Note: the PDK is modified. The flow below ran on IHP SG13G2 with a modified .lib file, in which the cells' delays, pin capacitances and power were randomly rescaled. The results are therefore not those of the original IHP SG13G2. The other PDK files (.lef, .gds, wire RC) are unchanged.

**src/rtl/mem_port_arbiter_pkg.sv**
```systemverilog
// Shared types and constants for the unified-memory port arbiter.
package mem_port_arbiter_pkg;

  localparam int unsigned XLEN_DEFAULT       = 32;
  localparam int unsigned STARVE_MAX_DEFAULT = 4;
  localparam int unsigned STARVE_W           = 4;
  localparam int unsigned STRB_W             = 4;

  typedef enum logic {
    OWNER_I = 1'b0,
    OWNER_D = 1'b1
  } mem_owner_e;

endpackage

```
**src/rtl/mem_port_arbiter_if.sv**
```systemverilog
// Bundle of the fetch port, load/store port and unified-memory port around the arbiter.
interface mem_port_arbiter_if #(
  parameter int unsigned XLEN = mem_port_arbiter_pkg::XLEN_DEFAULT
);
  import mem_port_arbiter_pkg::*;

  logic              i_req;
  logic [XLEN-1:0]   i_addr;
  logic              i_gnt;
  logic              i_rvalid;
  logic [XLEN-1:0]   i_rdata;

  logic              d_req;
  logic              d_we;
  logic [XLEN-1:0]   d_addr;
  logic [STRB_W-1:0] d_wstrb;
  logic [XLEN-1:0]   d_wdata;
  logic              d_gnt;
  logic              d_rvalid;
  logic [XLEN-1:0]   d_rdata;

  logic [XLEN-1:0]   m_addr;
  logic              m_ren;
  logic              m_wen;
  logic [STRB_W-1:0] m_wstrb;
  logic [XLEN-1:0]   m_wdata;
  logic [XLEN-1:0]   m_rdata;

  // Arbiter side.
  modport slave (
    input  i_req, i_addr, d_req, d_we, d_addr, d_wstrb, d_wdata, m_rdata,
    output i_gnt, i_rvalid, i_rdata, d_gnt, d_rvalid, d_rdata,
    output m_addr, m_ren, m_wen, m_wstrb, m_wdata
  );

  // Core requesters plus memory.
  modport master (
    output i_req, i_addr, d_req, d_we, d_addr, d_wstrb, d_wdata, m_rdata,
    input  i_gnt, i_rvalid, i_rdata, d_gnt, d_rvalid, d_rdata,
    input  m_addr, m_ren, m_wen, m_wstrb, m_wdata
  );

endinterface

```
**src/rtl/mem_port_arbiter.sv**
```systemverilog
// Shares one memory port between fetch (I) and load/store (D); D has priority,
// bounded by a starvation guard, and read responses are routed back to their owner.
module mem_port_arbiter
  import mem_port_arbiter_pkg::*;
#(
  parameter int unsigned STARVE_MAX = STARVE_MAX_DEFAULT
) (
  input  logic              clk,
  input  logic              rst,
  mem_port_arbiter_if.slave bus
);

  localparam logic [STARVE_W-1:0] STARVE_LIM = STARVE_W'(STARVE_MAX);

  logic [STARVE_W-1:0] starve_cnt_q, starve_cnt_d;
  logic                rd_pend_q, rd_pend_d;
  mem_owner_e          rd_owner_q, rd_owner_d;
  logic                grant_i, grant_d, read_grant;

  // D wins unless I has already watched STARVE_MAX D grants in a row.
  always_comb begin
    grant_i = 1'b0;
    grant_d = 1'b0;
    if (!rst) begin
      if (bus.d_req && (!bus.i_req || (starve_cnt_q < STARVE_LIM))) begin
        grant_d = 1'b1;
      end else if (bus.i_req) begin
        grant_i = 1'b1;
      end
    end
    read_grant = grant_i | (grant_d & ~bus.d_we);
  end

  always_comb begin
    bus.m_addr  = bus.d_addr;
    bus.m_wdata = bus.d_wdata;
    bus.m_wstrb = '0;
    bus.m_ren   = 1'b0;
    bus.m_wen   = 1'b0;
    if (grant_i) begin
      bus.m_addr = bus.i_addr;
      bus.m_ren  = 1'b1;
    end else if (grant_d) begin
      bus.m_ren   = ~bus.d_we;
      bus.m_wen   = bus.d_we;
      bus.m_wstrb = bus.d_wstrb;
    end
  end

  always_comb begin
    starve_cnt_d = starve_cnt_q;
    if (grant_i || !bus.i_req) begin
      starve_cnt_d = '0;
    end else if (grant_d) begin
      starve_cnt_d = (starve_cnt_q >= STARVE_LIM) ? STARVE_LIM
                                                  : starve_cnt_q + STARVE_W'(1);
    end

    rd_pend_d  = read_grant;
    rd_owner_d = rd_owner_q;
    if (read_grant) begin
      rd_owner_d = grant_d ? OWNER_D : OWNER_I;
    end
  end

  always_ff @(posedge clk or posedge rst) begin
    if (rst) begin
      starve_cnt_q <= '0;
      rd_pend_q    <= 1'b0;
      rd_owner_q   <= OWNER_I;
    end else begin
      starve_cnt_q <= starve_cnt_d;
      rd_pend_q    <= rd_pend_d;
      rd_owner_q   <= rd_owner_d;
    end
  end

  assign bus.i_gnt    = grant_i;
  assign bus.d_gnt    = grant_d;
  assign bus.i_rvalid = rd_pend_q & (rd_owner_q == OWNER_I);
  assign bus.d_rvalid = rd_pend_q & (rd_owner_q == OWNER_D);
  assign bus.i_rdata  = bus.m_rdata;
  assign bus.d_rdata  = bus.m_rdata;

endmodule

```
**src/flat_wrapper.sv**
```systemverilog
// flat-port wrapper written by rule: the top's interface ports become plain ports
module mem_port_arbiter_flat import mem_port_arbiter_pkg::*;
#(
  parameter int unsigned STARVE_MAX = STARVE_MAX_DEFAULT
)
  (clk, rst, bus_i_req, bus_i_addr, bus_d_req, bus_d_we, bus_d_addr, bus_d_wstrb, bus_d_wdata, bus_m_rdata, bus_i_gnt, bus_i_rvalid, bus_i_rdata, bus_d_gnt, bus_d_rvalid, bus_d_rdata, bus_m_addr, bus_m_ren, bus_m_wen, bus_m_wstrb, bus_m_wdata);
  mem_port_arbiter_if #(.XLEN((32))) bus_i ();
  input  logic clk;
  input  logic rst;
  input wire logic [$bits(bus_i.i_req)-1:0] bus_i_req;
  input wire logic [$bits(bus_i.i_addr)-1:0] bus_i_addr;
  input wire logic [$bits(bus_i.d_req)-1:0] bus_d_req;
  input wire logic [$bits(bus_i.d_we)-1:0] bus_d_we;
  input wire logic [$bits(bus_i.d_addr)-1:0] bus_d_addr;
  input wire logic [$bits(bus_i.d_wstrb)-1:0] bus_d_wstrb;
  input wire logic [$bits(bus_i.d_wdata)-1:0] bus_d_wdata;
  input wire logic [$bits(bus_i.m_rdata)-1:0] bus_m_rdata;
  output wire logic [$bits(bus_i.i_gnt)-1:0] bus_i_gnt;
  output wire logic [$bits(bus_i.i_rvalid)-1:0] bus_i_rvalid;
  output wire logic [$bits(bus_i.i_rdata)-1:0] bus_i_rdata;
  output wire logic [$bits(bus_i.d_gnt)-1:0] bus_d_gnt;
  output wire logic [$bits(bus_i.d_rvalid)-1:0] bus_d_rvalid;
  output wire logic [$bits(bus_i.d_rdata)-1:0] bus_d_rdata;
  output wire logic [$bits(bus_i.m_addr)-1:0] bus_m_addr;
  output wire logic [$bits(bus_i.m_ren)-1:0] bus_m_ren;
  output wire logic [$bits(bus_i.m_wen)-1:0] bus_m_wen;
  output wire logic [$bits(bus_i.m_wstrb)-1:0] bus_m_wstrb;
  output wire logic [$bits(bus_i.m_wdata)-1:0] bus_m_wdata;
  assign bus_i.i_req = bus_i_req;
  assign bus_i.i_addr = bus_i_addr;
  assign bus_i.d_req = bus_d_req;
  assign bus_i.d_we = bus_d_we;
  assign bus_i.d_addr = bus_d_addr;
  assign bus_i.d_wstrb = bus_d_wstrb;
  assign bus_i.d_wdata = bus_d_wdata;
  assign bus_i.m_rdata = bus_m_rdata;
  assign bus_i_gnt = bus_i.i_gnt;
  assign bus_i_rvalid = bus_i.i_rvalid;
  assign bus_i_rdata = bus_i.i_rdata;
  assign bus_d_gnt = bus_i.d_gnt;
  assign bus_d_rvalid = bus_i.d_rvalid;
  assign bus_d_rdata = bus_i.d_rdata;
  assign bus_m_addr = bus_i.m_addr;
  assign bus_m_ren = bus_i.m_ren;
  assign bus_m_wen = bus_i.m_wen;
  assign bus_m_wstrb = bus_i.m_wstrb;
  assign bus_m_wdata = bus_i.m_wdata;
  mem_port_arbiter #(.STARVE_MAX(STARVE_MAX)) u_core (.clk(clk), .rst(rst), .bus(bus_i));
endmodule
```
**config.mk**
```make
export PLATFORM = ihp-sg13g2
export DESIGN_NAME = mem_port_arbiter_flat
export DESIGN_NICKNAME = d
export VERILOG_FILES = /design/src/rtl/mem_port_arbiter_pkg.sv /design/src/rtl/mem_port_arbiter_if.sv /design/src/rtl/mem_port_arbiter.sv /design/src/flat_wrapper.sv
export SDC_FILE = /design/constraint.sdc
export NUM_CORES = 1
export LEC_CHECK = 0
export ABC_CLOCK_PERIOD_IN_PS = 2200
export CORE_ASPECT_RATIO = 0.75
export CORE_MARGIN = 25
export CORE_UTILIZATION = 30
export CTS_CLUSTER_SIZE = 8
export DETAILED_ROUTE_END_ITERATION = 6
export DONT_BUFFER_PORTS = 1
export HOLD_SLACK_MARGIN = 0.15
export LIB_FILES = /design/modified/sg13g2_stdcell_typ_1p20V_25C.lib
export PLACE_DENSITY_LB_ADDON = 0.25
export RECOVER_POWER = 100
export SLEW_MARGIN = 20
export SYNTH_ARGS = -nofsm -noshare
export SYNTH_HDL_FRONTEND = slang
export SYNTH_SLANG_ARGS = --single-unit
```
**constraint.sdc**
```tcl
create_clock -name clk -period 2.2 [get_ports clk]
set_input_delay 0.11 -clock clk [delete_from_list [all_inputs] [get_ports clk]]
set_output_delay 0.11 -clock clk [all_outputs]
set_load 0.1 [all_outputs]
```
**ihp-sg13g2_excerpts/config.mk**
```make
# Some lines of ihp-sg13g2/config.mk
# A value set with ?= is a default, which the design's own settings replace.
export DONT_USE_CELLS += \
sg13g2_lgcp_1 \
sg13g2_sighold \
sg13g2_slgcp_1 \
sg13g2_dfrbp_2
export IO_PLACER_V ?= Metal2
export IO_PLACER_H ?= Metal3
export MIN_ROUTING_LAYER    ?= Metal2
export MAX_ROUTING_LAYER    ?= Metal5
```
**ihp-sg13g2_excerpts/tech.lef**
```lef
# Some lines of ihp-sg13g2/lef/sg13g2_tech.lef
LAYER Metal2
  TYPE ROUTING ;
  DIRECTION VERTICAL ;
  PITCH 0.48 ;
  WIDTH 0.20 ;
END Metal2
LAYER Metal3
  TYPE ROUTING ;
  DIRECTION HORIZONTAL ;
  PITCH 0.42 ;
  WIDTH 0.20 ;
END Metal3
LAYER Metal4
  TYPE ROUTING ;
  DIRECTION VERTICAL ;
  PITCH 0.48 ;
  WIDTH 0.20 ;
END Metal4
LAYER Metal5
  TYPE ROUTING ;
  DIRECTION HORIZONTAL ;
  PITCH 0.42 ;
  WIDTH 0.20 ;
END Metal5
# Some lines of ihp-sg13g2/lef/sg13g2_stdcell.lef
SITE CoreSite
  CLASS CORE ;
  SIZE 0.48 BY 3.78 ;
END CoreSite
```
**ihp-sg13g2_excerpts/setRC.tcl**
```tcl
# Some lines of ihp-sg13g2/setRC.tcl
# Resistance in kohm and capacitance in pF, per um of wire. Final timing uses extracted values instead.
set_layer_rc -layer Metal2 -resistance 2.53519E-03 -capacitance 1.69121E-04
set_layer_rc -layer Metal3 -resistance 1.54329E-03 -capacitance 1.82832E-04
set_layer_rc -layer Metal4 -resistance 6.31424E-04 -capacitance 1.66454E-04
set_layer_rc -layer Metal5 -resistance 6.84051E-04 -capacitance 8.57431E-05
set_wire_rc -signal -resistance 2.07259E-03 -capacitance 1.73072E-04
set_wire_rc -clock -resistance 2.48603E-03 -capacitance 1.44812E-04
```
**ihp-sg13g2_excerpts/modified/cells.lib**
```liberty
/* Modified .lib (not the original IHP SG13G2 values) */
/* An excerpt, not the whole library; the values are the modified ones that the flow read. Cells:
   for some kinds of gate, the type with the most instances after synthesis. It also covers part of
   the worst setup path after layout. Delay tables are given for some arcs of that path, cut to the
   rows and columns near its slews and loads. Of an arc's conditions, only those that set its delay
   on the path are kept. The other tables are samples, cut to their first index points. Other cells,
   attributes and tables are omitted. */
/* /design/modified/sg13g2_stdcell_typ_1p20V_25C.lib (modified) */
library (sg13g2_stdcell_typ_1p20V_25C) {
  delay_model : table_lookup;
  capacitive_load_unit (1,pf);
  leakage_power_unit : "1pW";
  time_unit : "1ns";
  voltage_unit : "1V";
  input_threshold_pct_fall : 50;
  input_threshold_pct_rise : 50;
  nom_voltage : 1.2;
  output_threshold_pct_fall : 50;
  output_threshold_pct_rise : 50;
  slew_lower_threshold_pct_fall : 20;
  slew_lower_threshold_pct_rise : 20;
  slew_upper_threshold_pct_fall : 80;
  slew_upper_threshold_pct_rise : 80;
  power_lut_template (POWER_7x7ds1) {
    variable_1 : input_transition_time;
    variable_2 : total_output_net_capacitance;
  }
  lu_table_template (TIMING_DELAY_7x7ds1) {
    variable_1 : input_net_transition;
    variable_2 : total_output_net_capacitance;
  }
  power_lut_template (passive_POWER_7x1ds1) {
    variable_1 : input_transition_time;
  }
  cell (sg13g2_a21oi_1) {
    area : 9.072;
    cell_leakage_power : 78.9891;
    pin (Y) {
      direction : "output";
      function : "!((A1*A2)+B1)";
      timing () {
        related_pin : "A1";
        timing_sense : negative_unate;
        timing_type : combinational;
        cell_rise (TIMING_DELAY_7x7ds1) {
          index_1 ("0.0186, 0.0966, 0.174");
          index_2 ("0.001, 0.0234, 0.039");
          values ( \
            "0.0684889, 0.260906, 0.392355", \
            "0.106066, 0.308297, 0.440364", \
            "0.126635, 0.34814, 0.481888" \
          );
        }
      }
    }
    pin (A1) {
      direction : "input";
      capacitance : 0.002381;
    }
    pin (A2) {
      direction : "input";
      capacitance : 0.0024091;
    }
    pin (B1) {
      direction : "input";
      capacitance : 0.00227385;
    }
  }
  cell (sg13g2_and2_1) {
    area : 9.072;
    cell_leakage_power : 112.84;
    pin (X) {
      direction : "output";
      function : "(A*B)";
      timing () {
        related_pin : "A";
        timing_sense : positive_unate;
        timing_type : combinational;
        cell_rise (TIMING_DELAY_7x7ds1) {
          index_1 ("0.0186, 0.0966");
          index_2 ("0.001, 0.0234");
          values ( \
            "0.0868497, 0.176957", \
            "0.129018, 0.220401" \
          );
        }
      }
    }
    pin (A) {
      direction : "input";
      capacitance : 0.00216118;
    }
    pin (B) {
      direction : "input";
      capacitance : 0.0021557;
    }
  }
  cell (sg13g2_buf_1) {
    area : 7.2576;
    cell_leakage_power : 48.5395;
    pin (X) {
      direction : "output";
      function : "A";
      timing () {
        related_pin : "A";
        timing_sense : positive_unate;
        timing_type : combinational;
        cell_rise (TIMING_DELAY_7x7ds1) {
          index_1 ("0.0186, 0.0966, 0.174, 0.3294");
          index_2 ("0.001, 0.0234, 0.039, 0.0648");
          values ( \
            "0.0487069, 0.113009, 0.155713, 0.226203", \
            "0.0813148, 0.146243, 0.189017, 0.259396", \
            "0.101712, 0.167363, 0.210056, 0.280553", \
            "0.13025, 0.19865, 0.241262, 0.311441" \
          );
        }
      }
      internal_power () {
        related_pin : "A";
        rise_power (POWER_7x7ds1) {
          index_1 ("0.0186, 0.0966");
          index_2 ("0.001, 0.0234, 0.039");
          values ( \
            "0.0049144, 0.005267, 0.00525795", \
            "0.00468102, 0.00497003, 0.00503608" \
          );
        }
      }
    }
    pin (A) {
      direction : "input";
      capacitance : 0.00233129;
    }
  }
  cell (sg13g2_buf_2) {
    area : 9.072;
    pin (X) {
      direction : "output";
      function : "A";
      timing () {
        related_pin : "A";
        timing_sense : positive_unate;
        timing_type : combinational;
        cell_rise (TIMING_DELAY_7x7ds1) {
          index_1 ("0.0186, 0.0966, 0.174, 0.3294");
          index_2 ("0.001, 0.0468");
          values ( \
            "0.0549469, 0.123678", \
            "0.0916382, 0.161429", \
            "0.115378, 0.18662", \
            "0.149736, 0.225123" \
          );
        }
        cell_fall (TIMING_DELAY_7x7ds1) {
          index_1 ("0.0186, 0.0966");
          index_2 ("0.078, 0.1296");
          values ( \
            "0.154552, 0.210881", \
            "0.191465, 0.24776" \
          );
        }
      }
    }
    pin (A) {
      direction : "input";
      capacitance : 0.00269784;
    }
  }
  cell (sg13g2_dfrbpq_1) {
    area : 48.9888;
    cell_leakage_power : 372.677;
    pin (Q) {
      direction : "output";
      function : "IQ";
      timing () {
        related_pin : "CLK";
        timing_sense : non_unate;
        timing_type : rising_edge;
        cell_rise (TIMING_DELAY_7x7ds1) {
          index_1 ("0.0186, 0.0966");
          index_2 ("0.001, 0.0234");
          values ( \
            "0.262604, 0.372214", \
            "0.325723, 0.436299" \
          );
        }
      }
    }
    pin (CLK) {
      direction : "input";
      capacitance : 0.00193878;
      internal_power () {
        rise_power (passive_POWER_7x1ds1) {
          index_1 ("0.0186, 0.0966");
          values ( \
            "0.00684902, 0.00660951" \
          );
        }
      }
    }
    pin (D) {
      direction : "input";
      capacitance : 0.000993734;
    }
    pin (RESET_B) {
      direction : "input";
      capacitance : 0.00356066;
    }
    ff (IQ,IQN) {
      clear : "RESET_B'";
      clocked_on : "CLK";
      next_state : "D";
    }
  }
  cell (sg13g2_inv_1) {
    area : 5.4432;
    cell_leakage_power : 35.9118;
    pin (Y) {
      direction : "output";
      function : "!(A)";
      timing () {
        related_pin : "A";
        timing_sense : negative_unate;
        timing_type : combinational;
        cell_rise (TIMING_DELAY_7x7ds1) {
          index_1 ("0.0186, 0.0966, 0.174");
          index_2 ("0.001, 0.0234");
          values ( \
            "0.0232381, 0.0959335", \
            "0.0450117, 0.143938", \
            "0.055889, 0.181964" \
          );
        }
      }
    }
    pin (A) {
      direction : "input";
      capacitance : 0.00295347;
    }
  }
  cell (sg13g2_mux2_1) {
    area : 18.144;
    cell_leakage_power : 140.413;
    pin (X) {
      direction : "output";
      function : "(!S*A0)+(S*A1)";
      timing () {
        related_pin : "S";
        timing_sense : negative_unate;
        timing_type : combinational;
        when : "(A0 * !A1)";
        cell_fall (TIMING_DELAY_7x7ds1) {
          index_1 ("0.0966, 0.174, 0.3294");
          index_2 ("0.001, 0.0234, 0.039");
          values ( \
            "0.287227, 0.397455, 0.457991", \
            "0.322754, 0.432786, 0.49357", \
            "0.373716, 0.483904, 0.544522" \
          );
        }
      }
      internal_power () {
        related_pin : "S";
        rise_power (POWER_7x7ds1) {
          index_1 ("0.0186, 0.0966");
          index_2 ("0.001, 0.0234");
          values ( \
            "0.00481069, 0.00501241", \
            "0.00476228, 0.00495377" \
          );
        }
      }
    }
    pin (A0) {
      direction : "input";
      capacitance : 0.00233566;
    }
    pin (A1) {
      direction : "input";
      capacitance : 0.00242307;
    }
    pin (S) {
      direction : "input";
      capacitance : 0.00424226;
    }
  }
  cell (sg13g2_nand2_1) {
    area : 7.2576;
    cell_leakage_power : 60.9342;
    pin (Y) {
      direction : "output";
      function : "!(A*B)";
      timing () {
        related_pin : "A";
        timing_sense : negative_unate;
        timing_type : combinational;
        cell_rise (TIMING_DELAY_7x7ds1) {
          index_1 ("0.0186, 0.0966, 0.174");
          index_2 ("0.001, 0.0234");
          values ( \
            "0.0395293, 0.151137", \
            "0.0760477, 0.225353", \
            "0.094272, 0.284156" \
          );
        }
      }
    }
    pin (A) {
      direction : "input";
      capacitance : 0.00277049;
    }
    pin (B) {
      direction : "input";
      capacitance : 0.002859;
    }
  }
  cell (sg13g2_nor2b_1) {
    area : 9.072;
    cell_leakage_power : 93.7858;
    pin (Y) {
      direction : "output";
      function : "!(A+!B_N)";
    }
    pin (A) {
      direction : "input";
      capacitance : 0.00207567;
    }
    pin (B_N) {
      direction : "input";
      capacitance : 0.00160881;
    }
  }
  cell (sg13g2_nor2b_2) {
    area : 12.7008;
    pin (Y) {
      direction : "output";
      function : "!(A+!B_N)";
      timing () {
        related_pin : "A";
        timing_sense : negative_unate;
        timing_type : combinational;
        cell_fall (TIMING_DELAY_7x7ds1) {
          index_1 ("0.0966, 0.174, 0.3294");
          index_2 ("0.001, 0.0468");
          values ( \
            "0.0463687, 0.144446", \
            "0.0583171, 0.185443", \
            "0.0730066, 0.246914" \
          );
        }
      }
    }
    pin (A) {
      direction : "input";
      capacitance : 0.00402687;
    }
    pin (B_N) {
      direction : "input";
      capacitance : 0.00190313;
    }
  }
  cell (sg13g2_o21ai_1) {
    area : 9.072;
    cell_leakage_power : 74.7176;
    pin (Y) {
      direction : "output";
      function : "!((A1+A2)*B1)";
      timing () {
        related_pin : "A1";
        timing_sense : negative_unate;
        timing_type : combinational;
        cell_rise (TIMING_DELAY_7x7ds1) {
          index_1 ("0.0186, 0.0966");
          index_2 ("0.001, 0.0234");
          values ( \
            "0.078873, 0.26388", \
            "0.112511, 0.302118" \
          );
        }
      }
    }
    pin (A1) {
      direction : "input";
      capacitance : 0.0023938;
    }
    pin (A2) {
      direction : "input";
      capacitance : 0.00237183;
    }
    pin (B1) {
      direction : "input";
      capacitance : 0.00227884;
    }
  }
  cell (sg13g2_or4_1) {
    area : 14.5152;
    cell_leakage_power : 100.528;
    pin (X) {
      direction : "output";
      function : "(A+B+C+D)";
      timing () {
        related_pin : "A";
        timing_sense : positive_unate;
        timing_type : combinational;
        cell_rise (TIMING_DELAY_7x7ds1) {
          index_1 ("0.0186, 0.0966");
          index_2 ("0.001, 0.0234");
          values ( \
            "0.106729, 0.216762", \
            "0.174795, 0.284586" \
          );
        }
      }
    }
    pin (A) {
      direction : "input";
      capacitance : 0.00181149;
    }
    pin (B) {
      direction : "input";
      capacitance : 0.001748;
    }
    pin (C) {
      direction : "input";
      capacitance : 0.00172507;
    }
    pin (D) {
      direction : "input";
      capacitance : 0.0016676;
    }
  }
}
```
# results with the modified .lib
# Use of the excerpt's cells after synthesis
# cell_type n area_um2
set synth_cells_by_type {}
lappend synth_cells_by_type {buf_1 96 696.7}
lappend synth_cells_by_type {mux2_1 28 508.0}
lappend synth_cells_by_type {and2_1 6 54.4}
lappend synth_cells_by_type {dfrbpq_1 5 244.9}
lappend synth_cells_by_type {inv_1 4 21.8}
lappend synth_cells_by_type {a21oi_1 3 27.2}
lappend synth_cells_by_type {nor2b_1 3 27.2}
lappend synth_cells_by_type {nand2_1 3 21.8}
lappend synth_cells_by_type {or4_1 1 14.5}
lappend synth_cells_by_type {nor2b_2 1 12.7}
lappend synth_cells_by_type {o21ai_1 1 9.1}
lappend synth_cells_by_type {{types not in the excerpt (11)} 18 346.5}
lappend synth_cells_by_type {{all cells} 169 1984.9}

# Cell delays on the worst setup path of the routed design
# With extracted wires. A load is pins plus wire; the timer also models wire resistance, so a delay can differ from the table's value at that load.
dict set report layout_launch {
  path_type {flip-flop to output port}
  launch_clock_arrival_ns 0.1540
}
# cell_type pins edge_in_out input_wire_delay_ns input_slew_ns fanout load_cap_pF arc_delay_ns
set layout_arcs {}
lappend layout_arcs {dfrbpq_1 CLK->Q rise->rise 0.0000 0.0306 5 0.0175 0.3531}
lappend layout_arcs {nor2b_2 A->Y rise->fall 0.0002 0.1325 3 0.0133 0.0819}
lappend layout_arcs {nor3_2 C->Y fall->rise 0.0002 0.0557 6 0.0320 0.2349}
lappend layout_arcs {buf_1 A->X rise->rise 0.0002 0.2697 7 0.0393 0.2298}
lappend layout_arcs {buf_2 A->X rise->rise 0.0008 0.1629 8 0.0412 0.1739}
lappend layout_arcs {buf_1 A->X rise->rise 0.0007 0.0929 4 0.0224 0.1417}
lappend layout_arcs {mux2_1 S->X rise->fall 0.0002 0.0970 1 0.0041 0.3028}
lappend layout_arcs {buf_2 A->X fall->fall 0.0000 0.0620 1 0.1048 0.2029}
dict set report layout_capture {
  arrival_ns 1.8793
  required_time_ns 2.0900
  path_slack_ns 0.2107
}

# results with the modified .lib
==> results.json <==
{
  "final_cells": 122,
  "rows": 18,
  "status": "complete, no violations",
  "layout_commonest_cell": "buf_1",
  "routed_wirelength_um": 6300,
  "clk_pin_slew_ps": 30,
  "clockBufferDepth": 2,
  "post_cts_resized": 0,
  "fin_crit_sh_pct": 90.4,
  "setup.worst_path.start": "u_core.starve_cnt_q[2]",
  "max_slew_margin_pct": 71.5,
  "cts_sinks": 5,
  "yosysSeqAreaShare_pct": 12.3,
  "diodes": 0,
  "rrSetupSlack_ps": 860,
  "drive_gt1_share_pct": 17.2,
  "ir_worst_vdd_v": 0.00205,
  "wl_metal3_um": 2600,
  "tns_ps": 0,
  "antenna_found_initial": 0,
  "core-area_um2": 6340,
  "postRouteAntennaNets": 0,
  "leakage_nw": 190,
  "grt_pass1_wl_um": 8280,
  "rsz0062_at_grt": "false",
  "cts_root_buf": "buf_4",
  "die_x_um": 144,
  "regToRegEndpoint": "u_core.rd_pend_q",
  "post-cts-setup-buffers": 0,
  "ys.warnings.count": 1,
  "cp.required_ps": 2090,
  "start_util_pct": 31.3,
  "cp_max_fo": 8,
  "avgSynthCellArea_um2": 11.7,
  "routabilityCongestion": 0.608,
  "total_power_mw": 0.393,
  "hold_buffers": 4,
  "routed-via-count": 815,
  "dr.first_iter.drc_count": 38,
  "worst_slew_pin_slew_ps": 714,
  "setup_viol": 0,
  "fillers": 465,
  "syn_area_um2": 1980,
  "design.die.area_um2": 17300,
  "wirelength_metal2_um": 3640,
  "cp-end-kind": "output port",
  "via_per_inst": 6.68,
  "arrival_ps": 1880,
  "wl_per_cell_um": 51.6,
  "path_class": "reg -> out",
  "wl_metal4_um": 57,
  "power_per_cell_area_nw_per_um2": 245,
  "hold_path.class": "in -> reg",
  "drv_cap": 0,
  "synth_seq_cells": 5,
  "rr_worst_depth": 4,
  "worstHoldEndpoint": "u_core.starve_cnt_q[1]",
  "layout_common_cells": "buf_1, mux2_1, buf_2",
  "rr_startpoint": "u_core.starve_cnt_q[2]",
  "syn_nets": 306,
  "drt_pass1_iterations": 4,
  "synth.distinct_cells": 22,
  "syn_to_final_growth_pct": -19.3,
  "cts_tree": "built",
  "dp_cells": 114,
  "die_y_um": 120,
  "num-nets-final": 260,
  "hold_start": "rst",
  "fin_crit_ps": 1990,
  "hold_violations": 0,
  "taps": 0,
  "grt_pass1_vias": 903,
  "drc": 0,
  "hold_depth": 2,
  "io_buffers": 0,
  "clock_skew_ps": 2.47,
  "place_hpwl_um": 5730,
  "pin_count": 275,
  "clkLatencyLatePin_ps": 150,
  "max_freq_mhz": 503,
  "slew_violations": 0,
  "cts_buffers": 3,
  "grt_start_max_net_pins": 9,
  "start_kind": "flop",
  "fanout_violations": 0,
  "track_usage_pct": 4.72,
  "htreeDepth": 1,
  "synthCells": 169,
  "grt-ovfl-total": 0
}
[synth_stat cells, drive strengths merged]
library cell,instances,area share (%)
or3,1,0.64
nand2,3,1.1
nand3,1,0.46
mux2,32,30
nor3,1,0.82
and2,6,2.7
inv,5,1.5
o21ai,1,0.46
dfrbpq,5,12
buf,100,43
or4,1,0.73
a22oi,2,1.1
a21oi,4,2.1
nor2,1,0.37
nor2b,4,2.0
nand2b,2,0.91
[state kept, by name (all words and copies together), names as in the netlist]
register / cells
u_core.starve_cnt_q: 3
u_core.rd_owner_q: 1
u_core.rd_pend_q: 1
[metal layers]
| layer | track usage [%] | vias up | part of all wire [%] |
|---|---|---|---|
| Metal5 | 0 | - | 0 |
| Metal4 | 0.190 | 0 | 0.91 |
| Metal2 | 11.5 | 435 | 58 |
| Metal3 | 7.65 | 21 | 41 |
| Metal1 | - | 359 | - |
[worst max path at each step]
stage,endpoint
3_5_place_dp,bus_m_addr[5]
3_3_place_gp,bus_m_addr[26]
6_report,bus_m_addr[26]
4_1_cts,bus_m_addr[5]
5_1_grt,bus_m_addr[26]
2_1_floorplan,u_core.rd_pend_q
[cell type report]
class | instances | area [µm²] | area share, %
Inverter | 5 | 29.0 | 1.81
Multi-Input combinational cell | 59 | 847 | 52.9
Sequential cell | 5 | 245 | 15.3
Clock buffer | 4 | 50.8 | 3.17
Timing Repair Buffer | 49 | 430 | 26.8
[metrics by stage]
stage,instance area (µm²),setup slack (ps),utilization [%],hold slack (ps)
floorplan,1980,281,-,242
CTS,1670,189,26.3,188
global placement,1550,506,24.5,217
finish,1600,211,25.3,190
global route,1600,32.4,25.3,204
detailed placement,1550,372,24.5,219
[worst max-delay path, stage by stage (launching register included)]
cell and delay, ps:
dfrbpq_1 350, nor2b_2 80, nor3_2 230, buf_1 230, buf_2 170, buf_1 140, mux2_1 300, buf_2 200
[where the power goes]
part	switching, mW	internal, mW
clock	0.0245	0.0470
sequential	0.00207	0.0801
combinational	0.201	0.0381
[cell families after synthesis]
| kind of cell | share of synthesized area [%] |
|---|---|
| buf+inv | 44.6 |
| mux | 29.6 |
| simple gates | 9.78 |
| compound gates | 3.65 |
| flops | 12.3 |
(Power assumes the default switching activity.)
